This design was run with a modified .lib file in place of the original IHP SG13G2 PDK's. Gate delays, capacitances and power were changed (see the excerpt below), so these are not the results of the original IHP SG13G2. The PDK's .lef, .gds and wire RC files are unchanged.

### config.mk
export PLATFORM = ihp-sg13g2
export DESIGN_NAME = vote_ballot_capture_flat
export DESIGN_NICKNAME = d
export VERILOG_FILES = /design/src/rtl/vote_pkg.sv /design/src/rtl/vote_ballot_capture_if.sv /design/src/rtl/vote_debounce.sv /design/src/rtl/vote_ballot_capture.sv /design/src/flat_wrapper.sv
export SDC_FILE = /design/constraint.sdc
export NUM_CORES = 1
export LEC_CHECK = 0
export BUFFER_PORTS_ARGS = -buffer_cell sg13g2_buf_2
export CORE_MARGIN = 22
export CORE_UTILIZATION = 45
export CTS_CLUSTER_DIAMETER = 60
export DETAILED_ROUTE_END_ITERATION = 8
export GPL_ROUTABILITY_DRIVEN = 0
export GPL_TIMING_DRIVEN = 0
export LIB_FILES = /design/modified/sg13g2_stdcell_typ_1p20V_25C.lib
export PLACE_DENSITY_LB_ADDON = 0.2
export SYNTH_ARGS = -nofsm -noshare
export SYNTH_HDL_FRONTEND = slang
export SYNTH_SLANG_ARGS = --single-unit
export TNS_END_PERCENT = 50
### constraint.sdc
create_clock -name clk -period 1.7 [get_ports clk]
set_clock_uncertainty 0.2 [all_clocks]
set_input_delay 0.085 -clock clk [delete_from_list [all_inputs] [get_ports clk]]
set_output_delay 0.085 -clock clk [all_outputs]
set_load 0.02 [all_outputs]
### src/rtl/vote_pkg.sv
// Shared definitions for the ballot capture front end: voter count and FSM state encoding.
package vote_pkg;

  localparam int NUM_VOTERS = 4;

  typedef logic [1:0] vote_state_t;

  localparam vote_state_t ST_IDLE = 2'd0;
  localparam vote_state_t ST_OPEN = 2'd1;
  localparam vote_state_t ST_DONE = 2'd2;

endpackage

### src/rtl/vote_ballot_capture_if.sv
// Voter-side bundle: START request, four raw switches, frozen ballot and status flags.
interface vote_ballot_capture_if;

  logic start;
  logic w_in;
  logic x_in;
  logic y_in;
  logic z_in;
  logic w;
  logic x;
  logic y;
  logic z;
  logic open;
  logic valid;

  modport master (
    output start, w_in, x_in, y_in, z_in,
    input  w, x, y, z, open, valid
  );

  modport slave (
    input  start, w_in, x_in, y_in, z_in,
    output w, x, y, z, open, valid
  );

endinterface

### src/rtl/vote_debounce.sv
// Two-flop synchroniser followed by a stability filter: the output follows the
// synchronised input only after it has disagreed for DEBOUNCE_CYCLES straight cycles.
module vote_debounce #(
  parameter int DEBOUNCE_CYCLES = 16
) (
  input  logic clk,
  input  logic rst_n,
  input  logic raw,
  output logic filtered
);

  localparam int CW = $clog2(DEBOUNCE_CYCLES);
  localparam logic [CW-1:0] CNT_MAX = CW'(DEBOUNCE_CYCLES - 1);

  logic          sync1_reg;
  logic          sync2_reg;
  logic          filt_reg;
  logic [CW-1:0] cnt_reg;

  always_ff @(posedge clk or negedge rst_n) begin
    if (!rst_n) begin
      sync1_reg <= 1'b0;
      sync2_reg <= 1'b0;
      filt_reg  <= 1'b0;
      cnt_reg   <= '0;
    end else begin
      sync1_reg <= raw;
      sync2_reg <= sync1_reg;
      // Any cycle where the input agrees with the output restarts the count.
      if (sync2_reg != filt_reg) begin
        if (cnt_reg == CNT_MAX) begin
          filt_reg <= sync2_reg;
          cnt_reg  <= '0;
        end else begin
          cnt_reg <= cnt_reg + CW'(1);
        end
      end else begin
        cnt_reg <= '0;
      end
    end
  end

  assign filtered = filt_reg;

endmodule

### src/rtl/vote_ballot_capture.sv
// Ballot capture: debounced voter inputs are OR-accumulated over a timed window
// opened by a START edge; the frozen ballot is presented once the window closes.
module vote_ballot_capture
  import vote_pkg::*;
#(
  parameter int DEBOUNCE_CYCLES = 16,
  parameter int WINDOW_CYCLES   = 1000,
  parameter int CNT_W           = 10
) (
  input  logic                  clk,
  input  logic                  rst_n,
  vote_ballot_capture_if.slave  bus
);

  localparam logic [CNT_W-1:0] CNT_LOAD = CNT_W'(WINDOW_CYCLES - 1);

  logic [NUM_VOTERS-1:0] raw_vec;
  logic [NUM_VOTERS-1:0] filt_vec;

  assign raw_vec = {bus.z_in, bus.y_in, bus.x_in, bus.w_in};

  generate
    for (genvar gi = 0; gi < NUM_VOTERS; gi++) begin : g_db
      vote_debounce #(
        .DEBOUNCE_CYCLES(DEBOUNCE_CYCLES)
      ) u_db (
        .clk      (clk),
        .rst_n    (rst_n),
        .raw      (raw_vec[gi]),
        .filtered (filt_vec[gi])
      );
    end
  endgenerate

  vote_state_t           state_reg, state_next;
  logic [CNT_W-1:0]      cnt_reg, cnt_next;
  logic [NUM_VOTERS-1:0] votes_reg, votes_next;
  logic [NUM_VOTERS-1:0] ballot_reg;
  logic                  start_q_reg;
  logic                  open_reg;
  logic                  valid_reg;
  logic                  start_edge;

  assign start_edge = bus.start & ~start_q_reg;

  always_comb begin
    state_next = state_reg;
    cnt_next   = cnt_reg;
    votes_next = votes_reg;
    case (state_reg)
      ST_IDLE, ST_DONE: begin
        if (start_edge) begin
          state_next = ST_OPEN;
          cnt_next   = CNT_LOAD;
          votes_next = '0;
        end
      end
      ST_OPEN: begin
        // The final cycle's votes still count before the window closes.
        votes_next = votes_reg | filt_vec;
        if (cnt_reg == '0) begin
          state_next = ST_DONE;
        end else begin
          cnt_next = cnt_reg - CNT_W'(1);
        end
      end
      default: begin
        state_next = ST_IDLE;
      end
    endcase
  end

  always_ff @(posedge clk or negedge rst_n) begin
    if (!rst_n) begin
      state_reg   <= ST_IDLE;
      cnt_reg     <= '0;
      votes_reg   <= '0;
      start_q_reg <= 1'b0;
      open_reg    <= 1'b0;
      valid_reg   <= 1'b0;
      ballot_reg  <= '0;
    end else begin
      state_reg   <= state_next;
      cnt_reg     <= cnt_next;
      votes_reg   <= votes_next;
      start_q_reg <= bus.start;
      // Ballot stays zero outside DONE so the downstream vote circuit never sees partial votes.
      open_reg    <= (state_reg == ST_OPEN);
      valid_reg   <= (state_reg == ST_DONE);
      ballot_reg  <= (state_reg == ST_DONE) ? votes_reg : '0;
    end
  end

  assign bus.open  = open_reg;
  assign bus.valid = valid_reg;
  assign bus.w     = ballot_reg[0];
  assign bus.x     = ballot_reg[1];
  assign bus.y     = ballot_reg[2];
  assign bus.z     = ballot_reg[3];

endmodule

### src/flat_wrapper.sv
// flat-port wrapper written by rule: the top's interface ports become plain ports
module vote_ballot_capture_flat import vote_pkg::*;
#(
  parameter int DEBOUNCE_CYCLES = 16,
  parameter int WINDOW_CYCLES   = 1000,
  parameter int CNT_W           = 10
)
  (clk, rst_n, bus_start, bus_w_in, bus_x_in, bus_y_in, bus_z_in, bus_w, bus_x, bus_y, bus_z, bus_open, bus_valid);
  vote_ballot_capture_if bus_i ();
  input  logic clk;
  input  logic rst_n;
  input wire logic [$bits(bus_i.start)-1:0] bus_start;
  input wire logic [$bits(bus_i.w_in)-1:0] bus_w_in;
  input wire logic [$bits(bus_i.x_in)-1:0] bus_x_in;
  input wire logic [$bits(bus_i.y_in)-1:0] bus_y_in;
  input wire logic [$bits(bus_i.z_in)-1:0] bus_z_in;
  output wire logic [$bits(bus_i.w)-1:0] bus_w;
  output wire logic [$bits(bus_i.x)-1:0] bus_x;
  output wire logic [$bits(bus_i.y)-1:0] bus_y;
  output wire logic [$bits(bus_i.z)-1:0] bus_z;
  output wire logic [$bits(bus_i.open)-1:0] bus_open;
  output wire logic [$bits(bus_i.valid)-1:0] bus_valid;
  assign bus_i.start = bus_start;
  assign bus_i.w_in = bus_w_in;
  assign bus_i.x_in = bus_x_in;
  assign bus_i.y_in = bus_y_in;
  assign bus_i.z_in = bus_z_in;
  assign bus_w = bus_i.w;
  assign bus_x = bus_i.x;
  assign bus_y = bus_i.y;
  assign bus_z = bus_i.z;
  assign bus_open = bus_i.open;
  assign bus_valid = bus_i.valid;
  vote_ballot_capture #(.DEBOUNCE_CYCLES(DEBOUNCE_CYCLES), .WINDOW_CYCLES(WINDOW_CYCLES), .CNT_W(CNT_W)) u_core (.clk(clk), .rst_n(rst_n), .bus(bus_i));
endmodule
### ihp-sg13g2_excerpts/config.mk
# Some lines of ihp-sg13g2/config.mk
# The design's config.mk overrides what is set with ?=.
export DONT_USE_CELLS += \
sg13g2_lgcp_1 \
sg13g2_sighold \
sg13g2_slgcp_1 \
sg13g2_dfrbp_2
export IO_PLACER_V ?= Metal2
export IO_PLACER_H ?= Metal3
export CORE_MARGIN ?= 17.5
export PLACE_DENSITY ?= 0.65
export MIN_ROUTING_LAYER    ?= Metal2
export MAX_ROUTING_LAYER    ?= Metal5
### ihp-sg13g2_excerpts/tech.lef
# Some lines of ihp-sg13g2/lef/sg13g2_tech.lef
LAYER Metal1
  TYPE ROUTING ;
  DIRECTION HORIZONTAL ;
  PITCH 0.42 ;
  WIDTH 0.16 ;
END Metal1
LAYER Metal2
  TYPE ROUTING ;
  DIRECTION VERTICAL ;
  PITCH 0.48 ;
  WIDTH 0.20 ;
END Metal2
LAYER Metal3
  TYPE ROUTING ;
  DIRECTION HORIZONTAL ;
  PITCH 0.42 ;
  WIDTH 0.20 ;
END Metal3
LAYER Metal4
  TYPE ROUTING ;
  DIRECTION VERTICAL ;
  PITCH 0.48 ;
  WIDTH 0.20 ;
END Metal4
LAYER Metal5
  TYPE ROUTING ;
  DIRECTION HORIZONTAL ;
  PITCH 0.42 ;
  WIDTH 0.20 ;
END Metal5
# Some lines of ihp-sg13g2/lef/sg13g2_stdcell.lef
SITE CoreSite
  CLASS CORE ;
  SIZE 0.48 BY 3.78 ;
END CoreSite
### ihp-sg13g2_excerpts/setRC.tcl
# Some lines of ihp-sg13g2/setRC.tcl
# Resistance in kohm and capacitance in pF, per um of wire. Final timing uses extracted values instead.
set_layer_rc -layer Metal2 -resistance 2.53519E-03 -capacitance 1.69121E-04
set_layer_rc -layer Metal3 -resistance 1.54329E-03 -capacitance 1.82832E-04
set_layer_rc -layer Metal4 -resistance 6.31424E-04 -capacitance 1.66454E-04
set_layer_rc -layer Metal5 -resistance 6.84051E-04 -capacitance 8.57431E-05
set_wire_rc -signal -resistance 2.07259E-03 -capacitance 1.73072E-04
set_wire_rc -clock -resistance 2.48603E-03 -capacitance 1.44812E-04
### ihp-sg13g2_excerpts/modified/cells.lib
/* Modified .lib (not the original IHP SG13G2 values) */
/* An excerpt, not the whole library; the values are the modified ones that the flow read. It holds,
   for a selection of cell families, the type with the most total area after synthesis of run 1.
   Some cells of the worst setup path after synthesis of run 1 are included. Delay tables are given
   for some arcs of that path, cut to the rows and columns near its slews and loads. Of an arc's
   conditions, only those that set its delay on the path are kept. The other tables are samples, cut
   to their first index points. Everything else is left out. */
/* /design/modified/sg13g2_stdcell_typ_1p20V_25C.lib (modified) */
library (sg13g2_stdcell_typ_1p20V_25C) {
  delay_model : table_lookup;
  capacitive_load_unit (1,pf);
  leakage_power_unit : "1pW";
  time_unit : "1ns";
  voltage_unit : "1V";
  nom_voltage : 1.2;
  power_lut_template (POWER_7x7ds1) {
    variable_1 : input_transition_time;
    variable_2 : total_output_net_capacitance;
  }
  lu_table_template (TIMING_DELAY_7x7ds1) {
    variable_1 : input_net_transition;
    variable_2 : total_output_net_capacitance;
  }
  power_lut_template (passive_POWER_7x1ds1) {
    variable_1 : input_transition_time;
  }
  cell (sg13g2_a21oi_1) {
    area : 9.072;
    cell_leakage_power : 119.056;
    pin (Y) {
      direction : "output";
      function : "!((A1*A2)+B1)";
    }
    pin (A1) {
      direction : "input";
      capacitance : 0.00268239;
      rise_capacitance : 0.00265747;
      fall_capacitance : 0.00270731;
    }
    pin (A2) {
      direction : "input";
      capacitance : 0.00271405;
      rise_capacitance : 0.00275528;
      fall_capacitance : 0.00267281;
    }
    pin (B1) {
      direction : "input";
      capacitance : 0.00256168;
      rise_capacitance : 0.00262443;
      fall_capacitance : 0.00249893;
    }
  }
  cell (sg13g2_a221oi_1) {
    area : 14.5152;
    pin (Y) {
      direction : "output";
      function : "!((A1*A2)+(B1*B2)+C1)";
      timing () {
        related_pin : "A2";
        timing_sense : negative_unate;
        timing_type : combinational;
        when : "(A1 * B1 * !B2 * !C1)";
        cell_rise (TIMING_DELAY_7x7ds1) {
          index_1 ("0.0186, 0.0966");
          index_2 ("0.001, 0.0234");
          values ( \
            "0.0818485, 0.219613", \
            "0.102733, 0.241364" \
          );
        }
      }
    }
    pin (A1) {
      direction : "input";
      capacitance : 0.00264023;
      rise_capacitance : 0.00261771;
      fall_capacitance : 0.00266275;
    }
    pin (A2) {
      direction : "input";
      capacitance : 0.0026722;
      rise_capacitance : 0.00271518;
      fall_capacitance : 0.00262923;
    }
    pin (B1) {
      direction : "input";
      capacitance : 0.00260283;
      rise_capacitance : 0.00259543;
      fall_capacitance : 0.00261024;
    }
    pin (B2) {
      direction : "input";
      capacitance : 0.00268833;
      rise_capacitance : 0.00274587;
      fall_capacitance : 0.00263079;
    }
    pin (C1) {
      direction : "input";
      capacitance : 0.00254175;
      rise_capacitance : 0.0026107;
      fall_capacitance : 0.0024728;
    }
  }
  cell (sg13g2_and2_1) {
    area : 9.072;
    cell_leakage_power : 236.689;
    pin (X) {
      direction : "output";
      function : "(A*B)";
      timing () {
        related_pin : "A";
        timing_sense : positive_unate;
        timing_type : combinational;
        cell_rise (TIMING_DELAY_7x7ds1) {
          index_1 ("0.0186, 0.0966");
          index_2 ("0.001, 0.0234, 0.039");
          values ( \
            "0.0623196, 0.126977, 0.168058", \
            "0.092578, 0.15815, 0.19916" \
          );
        }
      }
    }
    pin (A) {
      direction : "input";
      capacitance : 0.0020849;
      rise_capacitance : 0.00208638;
      fall_capacitance : 0.00208341;
    }
    pin (B) {
      direction : "input";
      capacitance : 0.00207962;
      rise_capacitance : 0.00212339;
      fall_capacitance : 0.00203585;
    }
  }
  cell (sg13g2_buf_16) {
    area : 45.36;
    cell_leakage_power : 1704.03;
    pin (X) {
      direction : "output";
      function : "A";
      timing () {
        related_pin : "A";
        timing_sense : positive_unate;
        timing_type : combinational;
        cell_fall (TIMING_DELAY_7x7ds1) {
          index_1 ("0.0186, 0.0966");
          index_2 ("0.001, 0.3744, 0.624");
          values ( \
            "0.0637541, 0.130856, 0.166965", \
            "0.101159, 0.169567, 0.205588" \
          );
        }
      }
    }
    pin (A) {
      direction : "input";
      capacitance : 0.0163679;
      rise_capacitance : 0.0166424;
      fall_capacitance : 0.0160934;
    }
  }
  cell (sg13g2_dfrbpq_1) {
    area : 48.9888;
    cell_leakage_power : 1051.66;
    pin (Q) {
      direction : "output";
      function : "IQ";
      timing () {
        related_pin : "CLK";
        timing_sense : non_unate;
        timing_type : rising_edge;
        cell_fall (TIMING_DELAY_7x7ds1) {
          index_1 ("0.0186, 0.0966");
          index_2 ("0.001, 0.0234");
          values ( \
            "0.106457, 0.144291", \
            "0.132407, 0.170329" \
          );
        }
      }
    }
    pin (CLK) {
      direction : "input";
      capacitance : 0.00318513;
      rise_capacitance : 0.00341475;
      fall_capacitance : 0.00291724;
      internal_power () {
        rise_power (passive_POWER_7x1ds1) {
          index_1 ("0.0186, 0.0966");
          values ( \
            "0.00950025, 0.00916803" \
          );
        }
      }
    }
    pin (D) {
      direction : "input";
      capacitance : 0.00163256;
      rise_capacitance : 0.00162096;
      fall_capacitance : 0.00164418;
    }
    pin (RESET_B) {
      direction : "input";
      capacitance : 0.00584966;
      rise_capacitance : 0.00586108;
      fall_capacitance : 0.00584014;
    }
    ff (IQ,IQN) {
      clear : "RESET_B'";
      clocked_on : "CLK";
      next_state : "D";
    }
  }
  cell (sg13g2_inv_1) {
    area : 5.4432;
    cell_leakage_power : 137.977;
    pin (Y) {
      direction : "output";
      function : "!(A)";
      timing () {
        related_pin : "A";
        timing_sense : negative_unate;
        timing_type : combinational;
        cell_rise (TIMING_DELAY_7x7ds1) {
          index_1 ("0.0186, 0.0966, 0.174");
          index_2 ("0.001, 0.0234");
          values ( \
            "0.0189195, 0.0781051", \
            "0.0366467, 0.117189", \
            "0.0455026, 0.148148" \
          );
        }
      }
    }
    pin (A) {
      direction : "input";
      capacitance : 0.00232263;
      rise_capacitance : 0.00236455;
      fall_capacitance : 0.00228073;
    }
  }
  cell (sg13g2_mux2_1) {
    area : 18.144;
    cell_leakage_power : 381.825;
    pin (X) {
      direction : "output";
      function : "(!S*A0)+(S*A1)";
      timing () {
        related_pin : "A0";
        timing_sense : positive_unate;
        timing_type : combinational;
        cell_rise (TIMING_DELAY_7x7ds1) {
          index_1 ("0.0186, 0.0966, 0.174");
          index_2 ("0.001, 0.0234, 0.039");
          values ( \
            "0.0769849, 0.1458, 0.189055", \
            "0.111591, 0.18073, 0.22408", \
            "0.13514, 0.20515, 0.248638" \
          );
        }
      }
    }
    pin (A0) {
      direction : "input";
      capacitance : 0.00280836;
      rise_capacitance : 0.00285124;
      fall_capacitance : 0.00276546;
    }
    pin (A1) {
      direction : "input";
      capacitance : 0.00291346;
      rise_capacitance : 0.00295617;
      fall_capacitance : 0.00287074;
    }
    pin (S) {
      direction : "input";
      capacitance : 0.00510081;
      rise_capacitance : 0.00514756;
      fall_capacitance : 0.00505407;
    }
  }
  cell (sg13g2_nand2_1) {
    area : 7.2576;
    cell_leakage_power : 106.432;
    pin (Y) {
      direction : "output";
      function : "!(A*B)";
      timing () {
        related_pin : "A";
        timing_sense : negative_unate;
        timing_type : combinational;
        cell_rise (TIMING_DELAY_7x7ds1) {
          index_1 ("0.0186, 0.0966, 0.174");
          index_2 ("0.001, 0.0234");
          values ( \
            "0.0213549, 0.0816487", \
            "0.0410833, 0.121742", \
            "0.0509285, 0.15351" \
          );
        }
      }
    }
    pin (A) {
      direction : "input";
      capacitance : 0.0031168;
      rise_capacitance : 0.00316185;
      fall_capacitance : 0.00307176;
    }
    pin (B) {
      direction : "input";
      capacitance : 0.00321637;
      rise_capacitance : 0.00334371;
      fall_capacitance : 0.00308902;
    }
  }
  cell (sg13g2_nor2_1) {
    area : 7.2576;
    cell_leakage_power : 124.385;
    pin (Y) {
      direction : "output";
      function : "!(A+B)";
      internal_power () {
        related_pin : "B";
        rise_power (POWER_7x7ds1) {
          index_1 ("0.0186, 0.0966, 0.174");
          index_2 ("0.001, 0.0234, 0.039");
          values ( \
            "0.00156733, 0.00186049, 0.00186224", \
            "0.0015088, 0.00168276, 0.00170768", \
            "0.00161692, 0.00166724, 0.0016806" \
          );
        }
      }
    }
    pin (A) {
      direction : "input";
      capacitance : 0.00288865;
      rise_capacitance : 0.00286157;
      fall_capacitance : 0.00291572;
    }
    pin (B) {
      direction : "input";
      capacitance : 0.00277311;
      rise_capacitance : 0.00284313;
      fall_capacitance : 0.00270307;
    }
  }
  cell (sg13g2_nor4_2) {
    area : 21.7728;
    pin (Y) {
      direction : "output";
      function : "!(A+B+C+D)";
      timing () {
        related_pin : "D";
        timing_sense : negative_unate;
        timing_type : combinational;
        cell_rise (TIMING_DELAY_7x7ds1) {
          index_1 ("0.0186, 0.0966");
          index_2 ("0.001, 0.0468");
          values ( \
            "0.0554167, 0.302523", \
            "0.0770181, 0.325323" \
          );
        }
      }
    }
    pin (A) {
      direction : "input";
      capacitance : 0.00547094;
      rise_capacitance : 0.00540773;
      fall_capacitance : 0.00553413;
    }
    pin (B) {
      direction : "input";
      capacitance : 0.0054313;
      rise_capacitance : 0.00541482;
      fall_capacitance : 0.00544778;
    }
    pin (C) {
      direction : "input";
      capacitance : 0.00538846;
      rise_capacitance : 0.00541514;
      fall_capacitance : 0.00536177;
    }
    pin (D) {
      direction : "input";
      capacitance : 0.00525727;
      rise_capacitance : 0.00543275;
      fall_capacitance : 0.0050818;
    }
  }
  cell (sg13g2_o21ai_1) {
    area : 9.072;
    cell_leakage_power : 231.751;
    pin (Y) {
      direction : "output";
      function : "!((A1+A2)*B1)";
      timing () {
        related_pin : "A2";
        timing_sense : negative_unate;
        timing_type : combinational;
        cell_fall (TIMING_DELAY_7x7ds1) {
          index_1 ("0.0186, 0.0966");
          index_2 ("0.001, 0.0234");
          values ( \
            "0.045614, 0.155061", \
            "0.0725761, 0.19574" \
          );
        }
      }
    }
    pin (A1) {
      direction : "input";
      capacitance : 0.00370871;
      rise_capacitance : 0.0038106;
      fall_capacitance : 0.00360681;
    }
    pin (A2) {
      direction : "input";
      capacitance : 0.00367466;
      rise_capacitance : 0.00388029;
      fall_capacitance : 0.00346903;
    }
    pin (B1) {
      direction : "input";
      capacitance : 0.00353059;
      rise_capacitance : 0.00362958;
      fall_capacitance : 0.0034316;
    }
  }
  cell (sg13g2_or4_1) {
    area : 14.5152;
    cell_leakage_power : 140.243;
    pin (X) {
      direction : "output";
      function : "(A+B+C+D)";
      timing () {
        related_pin : "A";
        timing_sense : positive_unate;
        timing_type : combinational;
        cell_fall (TIMING_DELAY_7x7ds1) {
          index_1 ("0.0186, 0.0966");
          index_2 ("0.001, 0.0234");
          values ( \
            "0.218, 0.319752", \
            "0.248637, 0.350364" \
          );
        }
      }
    }
    pin (A) {
      direction : "input";
      capacitance : 0.00287251;
      rise_capacitance : 0.00288713;
      fall_capacitance : 0.00285789;
    }
    pin (B) {
      direction : "input";
      capacitance : 0.00277184;
      rise_capacitance : 0.0028108;
      fall_capacitance : 0.00273289;
    }
    pin (C) {
      direction : "input";
      capacitance : 0.00273547;
      rise_capacitance : 0.00279206;
      fall_capacitance : 0.0026789;
    }
    pin (D) {
      direction : "input";
      capacitance : 0.00264434;
      rise_capacitance : 0.00276009;
      fall_capacitance : 0.00252859;
    }
  }
  cell (sg13g2_xnor2_1) {
    area : 14.5152;
    cell_leakage_power : 239.563;
    pin (Y) {
      direction : "output";
      function : "!(A^B)";
      timing () {
        related_pin : "A";
        timing_sense : non_unate;
        timing_type : combinational;
        cell_rise (TIMING_DELAY_7x7ds1) {
          index_1 ("0.0186, 0.0966");
          index_2 ("0.001, 0.0234, 0.039");
          values ( \
            "0.0473246, 0.162181, 0.240422", \
            "0.0712859, 0.190167, 0.268725" \
          );
        }
      }
      internal_power () {
        related_pin : "B";
        rise_power (POWER_7x7ds1) {
          index_1 ("0.0186, 0.0966");
          index_2 ("0.001, 0.0234, 0.039");
          values ( \
            "0.00755693, 0.00752552, 0.00735407", \
            "0.0072366, 0.00738636, 0.00734997" \
          );
        }
      }
    }
    pin (A) {
      direction : "input";
      capacitance : 0.00494718;
      rise_capacitance : 0.00497638;
      fall_capacitance : 0.00491797;
    }
    pin (B) {
      direction : "input";
      capacitance : 0.00447771;
      rise_capacitance : 0.00449646;
      fall_capacitance : 0.00445897;
    }
  }
}
Results with the modified .lib:
# Cells and area after synthesis of run 1, for the excerpt's cell types
synth_cells_by_type:
  columns: ["cell_type", "count", "area_um2"]
  rows:
  - ["dfrbpq_1", 51, 2498.4]
  - ["nor2_1", 25, 181.4]
  - ["xnor2_1", 8, 116.1]
  - ["mux2_1", 6, 108.9]
  - ["a21oi_1", 9, 81.6]
  - ["o21ai_1", 8, 72.6]
  - ["nand2_1", 9, 65.3]
  - ["nor4_2", 3, 65.3]
  - ["and2_1", 5, 45.4]
  - ["buf_16", 1, 45.4]
  - ["inv_1", 4, 21.8]
  - ["a221oi_1", 1, 14.5]
  - ["or4_1", 1, 14.5]
  - ["types not in the excerpt (15)", 38, 435.4]
  - ["total", 169, 3766.7]

# Worst setup path after synthesis of run 1, arc by arc
# Ideal clock, no wire load.
synth_path_start:
  kind: "reg-to-reg"
  launch_clock_arrival_ns: 0.0000
synth_path_arcs:
  columns: ["cell_type", "pins", "edge_in_out", "input_transition_ns", "fanout", "load_cap_pF", "arc_delay_ns"]
  rows:
  - ["dfrbpq_1", "CLK to Q", "rise to fall", 0.0000, 1, 0.0161, 0.1258]
  - ["buf_16", "A to X", "fall to fall", 0.0399, 8, 0.0295, 0.0791]
  - ["or4_1", "A to X", "fall to fall", 0.0224, 4, 0.0139, 0.2779]
  - ["nor4_2", "D to Y", "fall to rise", 0.0898, 1, 0.0039, 0.0907]
  - ["o21ai_1", "A2 to Y", "rise to fall", 0.0906, 1, 0.0026, 0.0794]
  - ["a221oi_1", "A2 to Y", "fall to rise", 0.0724, 1, 0.0016, 0.1001]
synth_path_end:
  arrival_time_ns: 0.7530
  required_ns: 1.4106
  path_slack_ns: 0.6576

Results with the modified .lib:
==> flow_metrics.tcl, run 1 <==
set metrics [dict create \
    status "finished, violations left" \
    violations "negative hold slack" \
    ctsLongestPathBuffers 2 \
    gr-total-overflow 0 \
    clk_latency_ps 240 \
    min_path_cells 1 \
    postCtsSetupRepairBufs 0 \
    grt_usage 0.04231 \
    yosys_warnings 1 \
    start_util 0.4553 \
    reg2reg_to "u_core.cnt_reg[5]" \
    hold_violations 1 \
    crit_path_end_kind "async pin" \
    ant_nets 0 \
    utilization 0.5311 \
    first_global_vias 1417 \
    fillers 437 \
    fmax_ghz 0.7253 \
    hpwl_microns 3657 \
    synth_top_area_frac 0.6633 \
    rsz0062_at_grt "no" \
    metal3_length_microns 2107 \
    cts_buffers 9 \
    syn_nets 176 \
    grt_antenna_before_repair 0 \
    p_per_area_nw_per_um2 562.1 \
    seq_area_frac_synth 0.6633 \
    synthDistinctLibCells 28 \
    synthToLayoutAreaGrowth_pct 16.67 \
    antennaDiodeCount 0 \
    finalWirelength_microns 5048 \
    relSlewSlack 0.8600 \
    num_vias 1353 \
    mostFrequentLayoutCell "dfrbpq_1" \
    core-area_sq_um 8274 \
    dieArea_sq_um 18360 \
    drtIter0Drc 43 \
    r2r_start "u_core.state_reg[1]" \
    boundaryPins 13 \
    grt_pass1_wl_microns 8301 \
    h-tree-depth 3 \
    r2r_cells 8 \
    worst_pin_slew_ps 351.1 \
    netlist_instances 169 \
    final_cell_mix "51 x dfrbpq_1, 25 x nor2_1, 15 x buf_4, 14 x dlygate4sd3_1, 13 x buf_2" \
    r2r_slack_ps 470 \
    drive_above_1_share 0.1538 \
    drv_fanout 0 \
    syn_area_sq_um 3767 \
    ys_ff_latch 51 \
    post_cts_resized 0 \
    finalSetupViolCount 0 \
    fin_setup_tns_ps 0 \
    cts.sinks 51 \
    holdCritStartpoint "u_core.votes_reg[0]" \
    wl_metal2_microns 2773 \
    avgViaCountPerCell 6.122 \
    cts_tree "built" \
    io_buffers 12 \
    routedWlPerCell_microns 22.84 \
    yosys.area.top_type "dfrbpq_1" \
    worstSetupPathType "in -> async" \
    critPathLaunchType "input port" \
    fin_nets 225 \
    die_h_microns 135.5 \
    largest_reg_flops 16 \
    root_buffer "buf_4" \
    whs_ps -1.234 \
    hold_path.class "reg -> reg" \
    arrival_ps 1290 \
    tapcell.inserted 0 \
    wl_metal4_microns 166 \
    path_max_fanout 8 \
    drc 0 \
    synth_area_leaders "dfrbpq_1 66%, nor2_1 4.8%, xnor2_1 3.1%" \
    leakagePower_nw 514.9 \
    cap_violations 0 \
    finalCriticalPeriod_ps 1379 \
    grt_max_degree 9 \
    avgSynthCellArea_sq_um 22.29 \
    min_to "u_core.ballot_reg[0]" \
    required_ps 1610 \
    dieWidth_microns 135.5 \
    firstDrtPassIters 4 \
    clk_pin_slew_ps 50 \
    num_rows 24 \
    report.final.slew_viol_count 0 \
    fin_crit_sh 0.8110 \
    max-vdd-ir-drop_mv 4.348 \
]
[worst max path at each step]
stage | start | to | slack, ps | depth (start not counted)
floorplan | u_core.cnt_reg[0] | u_core.cnt_reg[7] | 660 | 5
global placement | rst_n | u_core.g_db[3].u_db.cnt_reg[1] | 600 | 1
detailed placement | rst_n | u_core.g_db[2].u_db.sync1_reg | 410 | 5
CTS | rst_n | u_core.g_db[2].u_db.sync2_reg | 290 | 6
global route | rst_n | u_core.g_db[2].u_db.sync2_reg | 240 | 6
finish | rst_n | u_core.g_db[2].u_db.sync2_reg | 320 | 6
[power breakdown]
part,internal [mW],switching (mW),total [mW]
sequential,1.51,0.0838,1.60
combinational,0.160,0.152,0.312
clock,0.285,0.274,0.560
[per-stage QoR]
stage	area (sq um)	cells	setup slack, ps	hold WS (ps)	total power, mW
final	4394	221	321.2	-1.234	2.470
after global routing	4394	221	240.2	6.932	2.559
after CTS	4394	221	287.9	1.029	2.482
after detailed placement	3963	193	406.6	-73.53	1.904
after global placement	3876	181	595.4	-72.59	1.870
after floorplan	3767	169	657.6	-92.76	1.808
[routing by layer]
metal	part of all wire	up-vias	track usage
Metal1	-	724	-
Metal4	0.033	0	0.001852
Metal3	0.42	33	0.06266
Metal5	0	-	0
Metal2	0.55	596	0.1114
[cells in the mapped netlist]
library cell and number:
a21o_1 2, a21oi_1 9, a221oi_1 1, a22oi_1 1, and2_1 5, and3_1 1
buf_16 1, buf_2 1, buf_4 1, dfrbpq_1 51, inv_1 4, mux2_1 6
nand2_1 9, nand2b_1 1, nand2b_2 1, nand3_1 5, nand3b_1 2, nand4_1 4
nor2_1 25, nor2_2 1, nor2b_1 2, nor3_1 4, nor4_1 4, nor4_2 3
o21ai_1 8, or4_1 1, xnor2_1 8, xor2_1 8
[kinds of logic (layout without fill, tap and decap cells)]
group	after synthesis	after routing	share of synthesized area
simple gates	68	68	0.1676
mux	6	6	0.02890
buf+inv	7	59	0.02409
flops	51	51	0.6633
compound gates	21	21	0.05442
xor+xnor	16	16	0.06166
[area by class of cell]
type                    instances  area, sq um  share of cell area
repair buffers                 38        424.6             0.09661
clock buffers                  14        203.2             0.04624
inverters                       4        21.77            0.004955
multi-input cells             111         1178              0.2680
plain buffers                   3        68.95             0.01569
flip-flops and latches         51         2498              0.5685
[timing repair]
action                                 4_1_cts  5_1_grt
endpoints found under the hold margin       16        0
setup endpoints to repair                    0        0
hold buffers                                14        0
[critical path, cell delays in order]
cell and delay [ps]:
dlygate4sd3_1 350, buf_2 70, buf_1 120, buf_1 140, buf_1 230, buf_1 280
(Power assumes the default switching activity.)
==> inputs of run 2 (changes only) <==
==> constraint.sdc (replaced) <==
create_clock -name clk -period 1.3 [get_ports clk]
set_clock_uncertainty 0.2 [all_clocks]
set_input_delay 0.065 -clock clk [delete_from_list [all_inputs] [get_ports clk]]
set_output_delay 0.065 -clock clk [all_outputs]
set_load 0.02 [all_outputs]
Results with the modified .lib:
==> run 2 against run 1 <==
  * The flow still finishes with violations (negative hold slack)
  * Via count is 1.8% higher
  * Non-clock buffer count grew 1
  * Sequential power grew 31%
==> flow_metrics.tcl, run 2 (synthesis results as in run 1) <==
set metrics [dict create \
    whs_ps -1.171 \
    start_util 0.4553 \
    leakagePower_nw 514.0 \
    tapcell.inserted 0 \
    report.final.slew_viol_count 0 \
    grt_usage 0.04282 \
    ant_nets 0 \
    finalSetupViolCount 0 \
    grt_max_degree 9 \
    clk_pin_slew_ps 50 \
    regArea_sq_um 2498 \
    crit_family "compound AO/OA/AOI/OAI gates" \
    critPathBufInv 2 \
    utilization 0.5333 \
    p_per_area_nw_per_um2 732.4 \
    cts_tree "built" \
    grt_pass1_wl_microns 8402 \
    finalCriticalPeriod_ps 1222 \
    firstDrtPassIters 4 \
    multi_input_area_sq_um 1178 \
    maxUsedRoutingLayer "Metal5" \
    cts.sinks 51 \
    arrival_ps 1180 \
    fmax_ghz 0.8183 \
    fillers 435 \
    worst_pin_slew_ps 353.9 \
    crit_path_end_kind "register" \
    root_buffer "buf_4" \
    final_cell_mix "51 x dfrbpq_1, 25 x nor2_1, 15 x buf_4, 15 x dlygate4sd3_1, 14 x buf_2" \
    routedWlPerCell_microns 22.97 \
    worstSetupPathType "in -> reg" \
    path_max_fanout 5 \
    die_h_microns 135.5 \
    cp_cell_sequence "dlygate4sd3_1 -> buf_2 -> nand2b_1 -> o21ai_1 -> o21ai_1 -> mux2_1" \
    switching_power_mw 0.6660 \
    drc 0 \
    dieArea_sq_um 18360 \
    drv_fanout 0 \
    finalWorstSetupSlack_ps 77.90 \
    gr-total-overflow 0 \
    mostFrequentLayoutCell "dfrbpq_1" \
    cap_violations 0 \
    path_common_cell "o21ai_1" \
    dieWidth_microns 135.5 \
    num_vias 1378 \
    metal3_length_microns 2113 \
    drive_above_1_share 0.1577 \
    largest_reg_flops 16 \
    hold_violations 1 \
    required_ps 1260 \
    fin_setup_tns_ps 0 \
    first_global_vias 1433 \
    violations "negative hold slack" \
    relSlewSlack 0.8589 \
    hpwl_microns 3657 \
    wl_metal2_microns 2775 \
    synthToLayoutAreaGrowth_pct 17.15 \
    swShare 0.2061 \
    dpl_cell_area_sq_um 3963 \
    pre_cts_slack_ps 26.56 \
    core-area_sq_um 8274 \
    ctsLongestPathBuffers 2 \
    grt_antenna_before_repair 0 \
    pwr-share-comb 0.128 \
    postCtsSetupRepairBufs 0 \
    p_int_mw 2.565 \
    pwr-share-clk 0.226 \
    fin_crit_sh 0.9401 \
    placed_cells 193 \
    h-tree-depth 3 \
    io_buffers 12 \
    final_cell_area_sq_um 4413 \
    boundaryPins 13 \
    sequentialPowerShare 0.646 \
    max-vdd-ir-drop_mv 7.040 \
    clk_latency_ps 240 \
    power.total_mw 3.232 \
    max_stage_delay_ps 350 \
    fin_nets 226 \
    rsz0062_at_grt "no" \
    instances_no_fill 222 \
    slowest_stage "dlygate4sd3_1" \
    avgViaCountPerCell 6.207 \
    wl_metal4_microns 188 \
    finalWirelength_microns 5100 \
    hold_path.class "reg -> reg" \
    antennaDiodeCount 0 \
    critPathLaunchType "input port" \
    cts_buffers 9 \
    status "finished, violations left" \
    drtIter0Drc 51 \
    num_rows 24 \
]
## run 2: worst register-to-register path, stage delays in order (launching register included)
cell and delay [ps]:
dfrbpq_1 130, nand2b_2 80, buf_2 120, inv_1 60
buf_2 90, buf_1 150, o21ai_1 80, nand3b_1 100
a21oi_1 70
## run 2: worst paths after layout
kind	start	to	slack, ps	cells past startpoint
min reg2reg	u_core.votes_reg[0]	u_core.ballot_reg[0]	-1	1
max	bus_start	u_core.cnt_reg[4]	80	6
max in group asynchronous	rst_n	u_core.g_db[2].u_db.sync2_reg	400	5
min	u_core.votes_reg[0]	u_core.ballot_reg[0]	-1	1
max reg2reg	u_core.state_reg[1]	u_core.cnt_reg[5]	130	8
min in group asynchronous	rst_n	u_core.cnt_reg[1]	90	3
## run 2: metal layers
layer   vias to the layer above  GRT usage
Metal5                        -          0
Metal4                        2   0.001587
Metal3                       42    0.06325
Metal2                      609     0.1132
Metal1                      725          -
## run 2: cell type report
cell class | count | share of cell area
flip-flops and latches | 51 | 0.5662
multi-input cells | 111 | 0.2669
repair buffers | 39 | 0.1003
clock buffers | 14 | 0.04605
plain buffers | 3 | 0.01563
inverters | 4 | 0.004934
## run 2: power by group through the flow
stage / clock network (mW) / registers [mW] / logic, mW
CTS: 0.749 / 2.09 / 0.410
floorplan: 0 / 2.09 / 0.272
detailed placement: 0 / 2.11 / 0.377
global route: 0.801 / 2.10 / 0.448
global placement: 0 / 2.10 / 0.346
finish: 0.732 / 2.09 / 0.412
## run 2: timing repair
action | CTS | global route
endpoints found under the setup margin | 0 | 2
gates resized for setup | 0 | 1
hold endpoints to repair | 16 | 0
hold buffers | 15 | 0
==> inputs of run 3 (changes only) <==
--- a/config.mk
+++ b/config.mk
@@ -5,9 +5,10 @@
 export SDC_FILE = /design/constraint.sdc
 export NUM_CORES = 1
 export LEC_CHECK = 0
+export ABC_AREA = 1
 export BUFFER_PORTS_ARGS = -buffer_cell sg13g2_buf_2
 export CORE_MARGIN = 22
-export CORE_UTILIZATION = 45
+export CORE_UTILIZATION = 29
 export CTS_CLUSTER_DIAMETER = 60
 export DETAILED_ROUTE_END_ITERATION = 8
 export GPL_ROUTABILITY_DRIVEN = 0
Results with the modified .lib:
==> run 3 against run 2 <==
  * Synthesized area shrank 2.6%
  * Sequential cell count is the same
  * Fmax shrank 1.4%
  * Setup slack lost 18 ps
  * Final cell count grew 14%
  * Synthesized cell count grew 12%
  * Highest routed layer is now Metal4
  * First-iteration DRC count grew 53%
  * The flow now finishes without violations
  * Critical endpoint is now u_core.cnt_reg[6]
==> flow_metrics.tcl, run 3 <==
set metrics [dict create \
    first_global_vias 1458 \
    hold_violations 0 \
    synth_area_leaders "dfrbpq_1 68%, nor2_1 5.7%, nor3_1 4.9%" \
    root_buffer "buf_4" \
    r2r_start "u_core.cnt_reg[0]" \
    final_cell_area_sq_um 4458 \
    synth_ff_type "dfrbpq_1" \
    p_per_area_nw_per_um2 725.1 \
    routedWlPerCell_microns 19.67 \
    worst_pin_slew_ps 257.3 \
    wl_metal2_microns 2531 \
    synthToLayoutAreaGrowth_pct 21.45 \
    largest_reg_flops 16 \
    grt_pass1_wl_microns 8028 \
    clk_latency_ps 240 \
    relSlewSlack 0.8974 \
    drv_fanout 0 \
    num_rows 29 \
    cap_violations 0 \
    tapcell.inserted 0 \
    finalWirelength_microns 4997 \
    avgSynthCellArea_sq_um 19.42 \
    fillers 781 \
    num_vias 1392 \
    critPathLaunchType "register" \
    fin_crit_sh 0.9535 \
    hpwl_microns 3457 \
    gr-total-overflow 0 \
    holdCritStartpoint "u_core.votes_reg[0]" \
    required_ps 1260 \
    path_max_fanout 7 \
    wl_metal4_microns 58 \
    max-vdd-ir-drop_mv 5.265 \
    fin_nets 258 \
    crit_start "u_core.cnt_reg[0]" \
    slowest_stage "dfrbpq_2" \
    avgViaCountPerCell 5.480 \
    yosys-top-cells-count "51 x dfrbpq_1, 29 x nor2_1, 26 x inv_1" \
    h-tree-depth 3 \
    mostFrequentLayoutCell "dfrbpq_1" \
    grt_antenna_before_repair 0 \
    core-area_sq_um 12310 \
    dieWidth_microns 156.5 \
    syn_area_sq_um 3671 \
    drive_above_1_share 0.1496 \
    finalCriticalPeriod_ps 1240 \
    fmax_ghz 0.8067 \
    antennaDiodeCount 0 \
    grt_usage 0.03009 \
    drc 0 \
    start_util 0.2981 \
    utilization 0.3621 \
    max_stage_delay_ps 150 \
    ant_nets 0 \
    boundaryPins 13 \
    io_buffers 12 \
    critPathBufInv 0 \
    syn_nets 196 \
    cts_buffers 9 \
    clk_pin_slew_ps 60 \
    rsz0062_at_grt "yes" \
    die_h_microns 156.5 \
    leakagePower_nw 986.3 \
    synthDistinctLibCells 17 \
    drtIter0Drc 78 \
    synth_top_area_frac 0.6807 \
    report.final.slew_viol_count 0 \
    ctsLongestPathBuffers 2 \
    hold_path.class "reg -> reg" \
    dpl_cell_area_sq_um 3866 \
    yosys.area.top_type "dfrbpq_1" \
    grt_max_degree 9 \
    final_cell_mix "49 x dfrbpq_1, 29 x nor2_1, 26 x inv_1, 20 x buf_1" \
    worstSetupPathType "reg -> reg" \
    arrival_ps 1200 \
    firstDrtPassIters 4 \
    ys_ff_latch 51 \
    cts.sinks 51 \
    yosys_warnings 1 \
    dieArea_sq_um 24490 \
    crit_family "simple AND/OR/NAND/NOR gates" \
    status "finished, final reports clean" \
    yosysMostFrequentCell "dfrbpq_1" \
    finalSetupViolCount 0 \
    metal3_length_microns 2407 \
    cts_tree "built" \
    seq_area_frac_synth 0.6807 \
    netlist_instances 189 \
    crit_path_end_kind "register" \
    cp_cell_sequence "nor2_2 -> nand3_1 -> nor3_2 -> nand2_2 -> nor3_2 -> a21oi_2 -> nor2_2 -> a21oi_1" \
]
run 3: logic make-up (layout without fill, tap and decap cells):
group | Yosys count | count (layout) | share of synthesized area
AND/OR/NAND/NOR | 85 | 85 | 0.1958
multiplexers | 4 | 4 | 0.01977
buffers and inverters | 26 | 91 | 0.03856
flip-flops | 51 | 51 | 0.6807
AO/OA/AOI/OAI | 19 | 19 | 0.04941
XOR/XNOR | 4 | 4 | 0.01582
run 3: layout make-up:
class | instances | area (sq um) | share of cell area
repair buffers | 51 | 564.3 | 0.1266
clock buffers | 14 | 203.2 | 0.04558
flip-flops and latches | 51 | 2502 | 0.5613
inverters | 26 | 141.5 | 0.03175
multi-input cells | 112 | 1047 | 0.2348
run 3: power breakdown:
group          internal (mW)  total (mW)  switching, mW
clock                  0.373       0.738          0.364
combinational          0.159       0.442          0.283
sequential              1.99        2.05         0.0623
total                   2.52        3.23          0.709
run 3: worst paths after layout:
path	end	slack, ps	depth (start not counted)
max in group asynchronous	u_core.g_db[0].u_db.cnt_reg[2]	320	4
min in group asynchronous	u_core.state_reg[0]	270	3
worst max-delay path	u_core.cnt_reg[6]	60	8
worst min register to register	u_core.votes_reg[0]	0.8	2
worst max register to register	u_core.cnt_reg[6]	60	8
worst min-delay path	u_core.votes_reg[0]	0.8	2
run 3: tightest hold or removal path, stage by stage, from the launching register on:
cell and delay, ps:
dfrbpq_1 130, a21oi_1 30, nor2_1 30
run 3: what timing repair did:
item / 4_1_cts / 5_1_grt
setup endpoints to repair: 0 / 8
endpoints found under the hold margin: 19 / 0
resized for setup: 0 / 5
setup buffers: 0 / 8
hold buffers: 19 / 0
run 3: layer usage:
metal   GRT usage  vias to the layer above  share of wire
Metal1          -                      785              -
Metal2    0.06571                      594           0.51
Metal3    0.05557                       13           0.48
Metal4          0                        0          0.012
Metal5          0                        -              0
run 3: metrics by stage:
step                      instances  TNS (ps)  worst slack [ps]  hold slack [ps]  power (mW)
final                           254         0             60.40           0.8165       3.232
after global routing            254    -181.4            -25.92            9.969       3.384
after CTS                       246         0             53.81            2.740       3.220
after detailed placement        213         0             65.93           -73.53       2.455
after global placement          201         0             84.58           -73.51       2.430
after floorplan                 189         0             254.2           -112.8       2.301
